File: config.mk
export PLATFORM = ihp-sg13g2
export DESIGN_NAME = if_stage
export DESIGN_NICKNAME = d
export VERILOG_FILES = /design/src/rtl/if_stage.sv
export SDC_FILE = /design/constraint.sdc
export NUM_CORES = 1
export LEC_CHECK = 0
export BUFFER_PORTS_ARGS = -buffer_cell sg13g2_buf_2
export CAP_MARGIN = 25
export CORE_MARGIN = 20
export CORE_UTILIZATION = 60
export CTS_BUF_LIST = sg13g2_buf_4 sg13g2_buf_8
export CTS_CLUSTER_DIAMETER = 150
export CTS_CLUSTER_SIZE = 8
export DETAILED_ROUTE_END_ITERATION = 7
export GPL_TIMING_DRIVEN = 0
export PLACE_DENSITY = 0.9
export SYNTH_ARGS = -nofsm -noshare
export SYNTH_HDL_FRONTEND = slang
export SYNTH_SLANG_ARGS = --single-unit
File: constraint.sdc
create_clock -name clk -period 3.5 [get_ports clk]
set_input_delay 0.525 -clock clk [delete_from_list [all_inputs] [get_ports clk]]
set_output_delay 0.525 -clock clk [all_outputs]
set_load 0.01 [all_outputs]
File: src/rtl/if_stage.sv
// ---------------------------------------------------------------------------
// if_stage
//   Instruction-fetch stage in front of decode. Owns the program counter and
//   keeps at most one word request in flight to instruction memory. Returned
//   words go to a registered pc/inst output slot, or into a one-entry hold
//   buffer when decode is stalled. Branch redirects reported by decode
//   restart fetch at the new target.
//
// Ports
//   clk          clock, rising-edge
//   reset_n      asynchronous active-low reset
//   id_stall     decode cannot take the current output this cycle
//   br           decode reports a taken branch for the instruction on inst_out
//   branch_addr  redirect target (low two bits ignored)
//   imem_req     one-cycle request pulse to instruction memory
//   imem_addr    word-aligned request address
//   imem_rvalid  response strobe from instruction memory
//   imem_rdata   instruction word returned with imem_rvalid
//   pc_out       pc of inst_out
//   inst_out     instruction to decode (NOP_INST while inst_valid=0)
//   inst_valid   pc_out/inst_out carry a real instruction
//
// state  | meaning
// -------+-----------------------------------------------------------------
// S_IDLE | first cycle after reset, nothing issued yet
// S_REQ  | imem_req asserted for fetch_pc; hold buffer empty
// S_WAIT | request in flight, waiting for imem_rvalid
// S_HOLD | fetched word parked in hold buffer until decode consumes output
// S_DROP | request in flight belongs to a squashed path; discard response
// ---------------------------------------------------------------------------
module if_stage #(
  parameter logic [31:0] RESET_PC = 32'h0000_0000,
  parameter logic [31:0] NOP_INST = 32'h0000_0013
) (
  input  logic        clk,
  input  logic        reset_n,
  input  logic        id_stall,
  input  logic        br,
  input  logic [31:0] branch_addr,
  output logic        imem_req,
  output logic [31:0] imem_addr,
  input  logic        imem_rvalid,
  input  logic [31:0] imem_rdata,
  output logic [31:0] pc_out,
  output logic [31:0] inst_out,
  output logic        inst_valid
);

  typedef enum logic [2:0] {
    S_IDLE = 3'd0,
    S_REQ  = 3'd1,
    S_WAIT = 3'd2,
    S_HOLD = 3'd3,
    S_DROP = 3'd4
  } state_t;

  localparam logic [31:0] RESET_PC_W = {RESET_PC[31:2], 2'b00};

  state_t      state, state_nxt;
  logic [31:0] fetch_pc, fetch_pc_nxt;
  logic        hold_valid, hold_valid_nxt;
  logic [31:0] hold_pc, hold_pc_nxt;
  logic [31:0] hold_inst, hold_inst_nxt;
  logic        inst_valid_nxt;
  logic [31:0] pc_out_nxt;
  logic [31:0] inst_out_nxt;

  logic        consume;
  logic        redirect;
  logic        slot_free;
  logic [31:0] target_pc;
  logic        unused_addr_bits;

  assign consume   = inst_valid & ~id_stall;
  assign redirect  = br & consume;
  assign slot_free = ~inst_valid | consume;
  assign target_pc = {branch_addr[31:2], 2'b00};

  // Byte offset of a branch target is irrelevant to a word fetch.
  assign unused_addr_bits = ^branch_addr[1:0];

  always_comb begin
    state_nxt      = state;
    fetch_pc_nxt   = fetch_pc;
    hold_valid_nxt = hold_valid;
    hold_pc_nxt    = hold_pc;
    hold_inst_nxt  = hold_inst;
    inst_valid_nxt = inst_valid;
    pc_out_nxt     = pc_out;
    inst_out_nxt   = inst_out;

    // Decode took the current word; the slot empties unless refilled below.
    // pc_out deliberately keeps its last value.
    if (consume) begin
      inst_valid_nxt = 1'b0;
      inst_out_nxt   = NOP_INST;
    end

    case (state)
      S_IDLE: state_nxt = S_REQ;

      S_REQ: state_nxt = S_WAIT;

      S_WAIT: begin
        if (imem_rvalid) begin
          fetch_pc_nxt = fetch_pc + 32'd4;
          if (slot_free) begin
            inst_valid_nxt = 1'b1;
            pc_out_nxt     = fetch_pc;
            inst_out_nxt   = imem_rdata;
            state_nxt      = S_REQ;
          end else begin
            hold_valid_nxt = 1'b1;
            hold_pc_nxt    = fetch_pc;
            hold_inst_nxt  = imem_rdata;
            state_nxt      = S_HOLD;
          end
        end
      end

      S_HOLD: begin
        // An empty buffer here cannot happen in normal operation; fall back
        // to fetching rather than waiting forever.
        if (!hold_valid) begin
          state_nxt = S_REQ;
        end else if (consume) begin
          inst_valid_nxt = 1'b1;
          pc_out_nxt     = hold_pc;
          inst_out_nxt   = hold_inst;
          hold_valid_nxt = 1'b0;
          state_nxt      = S_REQ;
        end
      end

      S_DROP: begin
        if (imem_rvalid) state_nxt = S_REQ;
      end

      default: state_nxt = S_IDLE;
    endcase

    // Redirect overrides everything decided above for this cycle, including
    // any word that arrives in the same cycle.
    if (redirect) begin
      fetch_pc_nxt   = target_pc;
      inst_valid_nxt = 1'b0;
      inst_out_nxt   = NOP_INST;
      pc_out_nxt     = pc_out;
      hold_valid_nxt = 1'b0;
      case (state)
        S_REQ:   state_nxt = S_DROP;
        S_WAIT:  state_nxt = imem_rvalid ? S_REQ : S_DROP;
        S_DROP:  state_nxt = imem_rvalid ? S_REQ : S_DROP;
        S_HOLD:  state_nxt = S_REQ;
        default: state_nxt = S_REQ;
      endcase
    end
  end

  always_ff @(posedge clk or negedge reset_n) begin
    if (!reset_n) begin
      state      <= S_IDLE;
      fetch_pc   <= RESET_PC_W;
      hold_valid <= 1'b0;
      hold_pc    <= RESET_PC_W;
      hold_inst  <= NOP_INST;
      inst_valid <= 1'b0;
      pc_out     <= RESET_PC_W;
      inst_out   <= NOP_INST;
      imem_req   <= 1'b0;
      imem_addr  <= RESET_PC_W;
    end else begin
      state      <= state_nxt;
      fetch_pc   <= fetch_pc_nxt;
      hold_valid <= hold_valid_nxt;
      hold_pc    <= hold_pc_nxt;
      hold_inst  <= hold_inst_nxt;
      inst_valid <= inst_valid_nxt;
      pc_out     <= pc_out_nxt;
      inst_out   <= inst_out_nxt;
      // Request is registered: it is high exactly while the FSM sits in S_REQ.
      imem_req   <= (state_nxt == S_REQ);
      imem_addr  <= fetch_pc_nxt;
    end
  end

endmodule

==> flow_summary.yaml <==
outcome:
  status: "complete, but fails checks"
  violations: "fanout limit"
place:
  dp_cells: 887
  gp_congestion: 0.569
  place_hpwl_um: 24600
  port_buffers: 160
sta:
  tightestPinTransition_ns: 0.294
  rsz0062_at_grt: "no"
  setup_viol: 0
  hold_viol: 0
  drv_slew: 0
  fin_crit_ns: 1.90
  clock_skew_ns: 0.00832
  fin_crit_sh_pct: 54.4
  drv_fanout: 1
  whs_ns: 0.303
  max_slew_margin_pct: 88.3
  setup-tns-final_ns: 0
  fmax_ghz: 0.525
detailed_routing:
  drt-initial-drc-count: 479
  wl_um: 31700
  metal3_length_um: 13400
  drtAntennaViolNets: 0
  routed_via_density: 6.61
  vias: 6189
  drc_errors: 0
  routedLengthmetal2_um: 17000
  wl_per_cell_um: 33.9
  drtPass1Iterations: 5
  wl_metal4_um: 1340
power:
  leakagePower_nw: 486
  powerDensity_nw_per_um2: 416
  peakVddDrop_mv: 5.62
  p_total_mw: 7.19
floorplan:
  io_pins: 167
  rows: 39
  core_area_um2: 22600
  die_x_um: 194
  n_tap_cell: 0
  die-area_um2: 37500
  initial_core_util_pct: 62.7
  die_h_um: 194
grt:
  grtUsageTotal_pct: 11.4
  grt.overflow.total: 0
  antenna_found_initial: 0
  grt_pass1_vias: 6372
  grt_pass1_wl_um: 47700
  grt_max_degree: 17
clock_network:
  hold_buffers: 0
  clk_pin_slew_ns: 0.03
  cts_tree: "done"
  numCtsBuffers: 49
  root_buffer: "buf_8"
  cts_setup_buffers: 0
  cts_buffer_depth: 3
  cts_sinks: 160
  h-tree-depth: 5
  cts_resized: 0
  insertion_delay_ns: 0.30
finish:
  nets: 1007
  layout-drive-gt1-share_pct: 29.1
  n_antenna_cell: 0
  instances_no_fill: 936
  area_growth_syn_to_layout_pct: 22.0
worst_hold_path:
  hp-class: "register to register"
setup_path:
  worstSetupEndpointType: "register"
  crit_required_ns: 3.68
  crit_arrival_ns: 2.09
  worstSetupPathType: "register to register"
  crit_fanout: 8
  cp-start-kind: "register"
synth:
  synth_top_area_share_pct: 55.4
  syn_inst: 657
  synth_top_area_cell: "dfrbpq_1"
  ys_seq_elements: 160
  synth_area_leaders: "dfrbpq_1, mux2_1, a221oi_1, xnor2_1, and3_1"
  synthFlopType: "dfrbpq_1"
  synth_area_um2: 14100
  syn_area_per_cell_um2: 21.5
  yosysSeqAreaShare_pct: 55.4
  post_synth_num_cell_types: 35
  yosysWarnings: 1
flow_run:
  maxCapViolations: 0
-- cells in the mapped netlist (3+ instances only) --
cell	number
buf_2	25
xor2_1	3
nand2_1	39
a221oi_1	33
buf_8	7
inv_1	13
nor2_1	48
a21oi_1	10
dfrbpq_1	160
nor4_1	11
xnor2_1	27
o21ai_1	32
nor2b_1	3
and2_1	4
nor4_2	7
nor2b_2	3
buf_1	24
nand3_1	8
buf_16	4
mux2_1	121
buf_4	11
and3_1	29
nand4_1	12
nor3_1	8
-- flip-flops by register name, indices dropped and copies added (netlist names) --
signal and flops:
hold_inst 32, inst_out 32, fetch_pc 30, hold_pc 30, pc_out 30, state 3, hold_valid 1, imem_req 1
inst_valid 1
-- power by group --
group / switching (mW) / internal, mW
Combinational: 0.839 / 0.980
Sequential: 0.312 / 3.48
Clock: 0.550 / 1.02
Total: 1.70 / 5.48
-- per-stage QoR --
step,setup slack [ns],utilization (%),cell area (µm²)
3_5_place_dp,1.49,71.3,16100
2_1_floorplan,2.07,-,14200
4_1_cts,1.61,76.5,17300
3_3_place_gp,0.861,69.2,15600
6_report,1.60,76.5,17300
5_1_grt,1.48,76.5,17300
-- critical path: stages, from the launching register on --
cell	delay, ns
dfrbpq_1	0.20
buf_16	0.09
buf_1	0.14
nand2b_2	0.17
nor3_2	0.14
buf_2	0.15
buf_1	0.25
buf_2	0.18
buf_1	0.25
mux2_1	0.23
-- worst paths after layout --
kind	slack (ns)	cells past startpoint	end	startpoint
worst min register to register	0.30	2	hold_inst[0]$_DFFE_PN1P_	hold_inst[0]$_DFFE_PN1P_
worst max-delay path	1.60	9	hold_pc[22]$_DFFE_PN0P_	state[0]$_DFF_PN0_
max in group asynchronous	1.94	6	pc_out[27]$_DFFE_PN0P_	reset_n
worst min-delay path	0.30	2	hold_inst[0]$_DFFE_PN1P_	hold_inst[0]$_DFFE_PN1P_
min in group asynchronous	0.58	2	pc_out[9]$_DFFE_PN0P_	reset_n
worst max register to register	1.60	9	hold_pc[22]$_DFFE_PN0P_	state[0]$_DFF_PN0_
-- cells in the final DEF (no fill, tap or decap), types with 2 or more instances in the layout --
cell      instances
a221oi_1         33
and4_1            2
nand2b_2          2
nor2b_2           3
buf_8            56
nor4_1           11
and3_1           29
nand2_1          39
mux2_1          121
a21oi_1          10
nor3_1            8
buf_16            4
nor2_1           48
dfrbpq_1        160
nor4_2            7
inv_1            13
nor2b_1           3
buf_1            91
nand3_1           8
nor3_2            2
nand4_1          12
buf_2           185
o21ai_1          32
xor2_1            3
xnor2_1          27
buf_4            11
tielo             4
and2_1            4
or2_1             2
-- layer usage --
| metal | GRT usage (%) | up-vias | share of wire, % |
|---|---|---|---|
| Metal5 | 0 | - | 0.028 |
| Metal4 | 0.253 | 4 | 4.2 |
| Metal3 | 16.7 | 249 | 42 |
| Metal1 | - | 3009 | - |
| Metal2 | 30.1 | 2927 | 53 |
-- cell families (layout without fill, tap and decap cells) --
kind of cell | count (synthesis) | in the layout | share of synthesized area, %
DFF | 160 | 160 | 55.4
muxes | 121 | 121 | 15.5
other | 1 | 4 | 0.0513
and+or+nand+nor | 185 | 185 | 12.8
AOI/OAI and AO/OA | 76 | 76 | 6.17
xor gates and xnor gates | 30 | 30 | 3.08
buffers and inverters | 84 | 360 | 6.91
-- layout make-up --
| cell class | count | area [µm²] |
|---|---|---|
| buffer | 71 | 907 |
| clock buffer | 49 | 1160 |
| fill | 836 | 5310 |
| inverter | 13 | 70.8 |
| multi-input combinational | 412 | 5320 |
| sequential | 160 | 7840 |
| tie | 4 | 29.0 |
| timing repair buffer | 227 | 1940 |
Power figures use the tool's default switching activity.
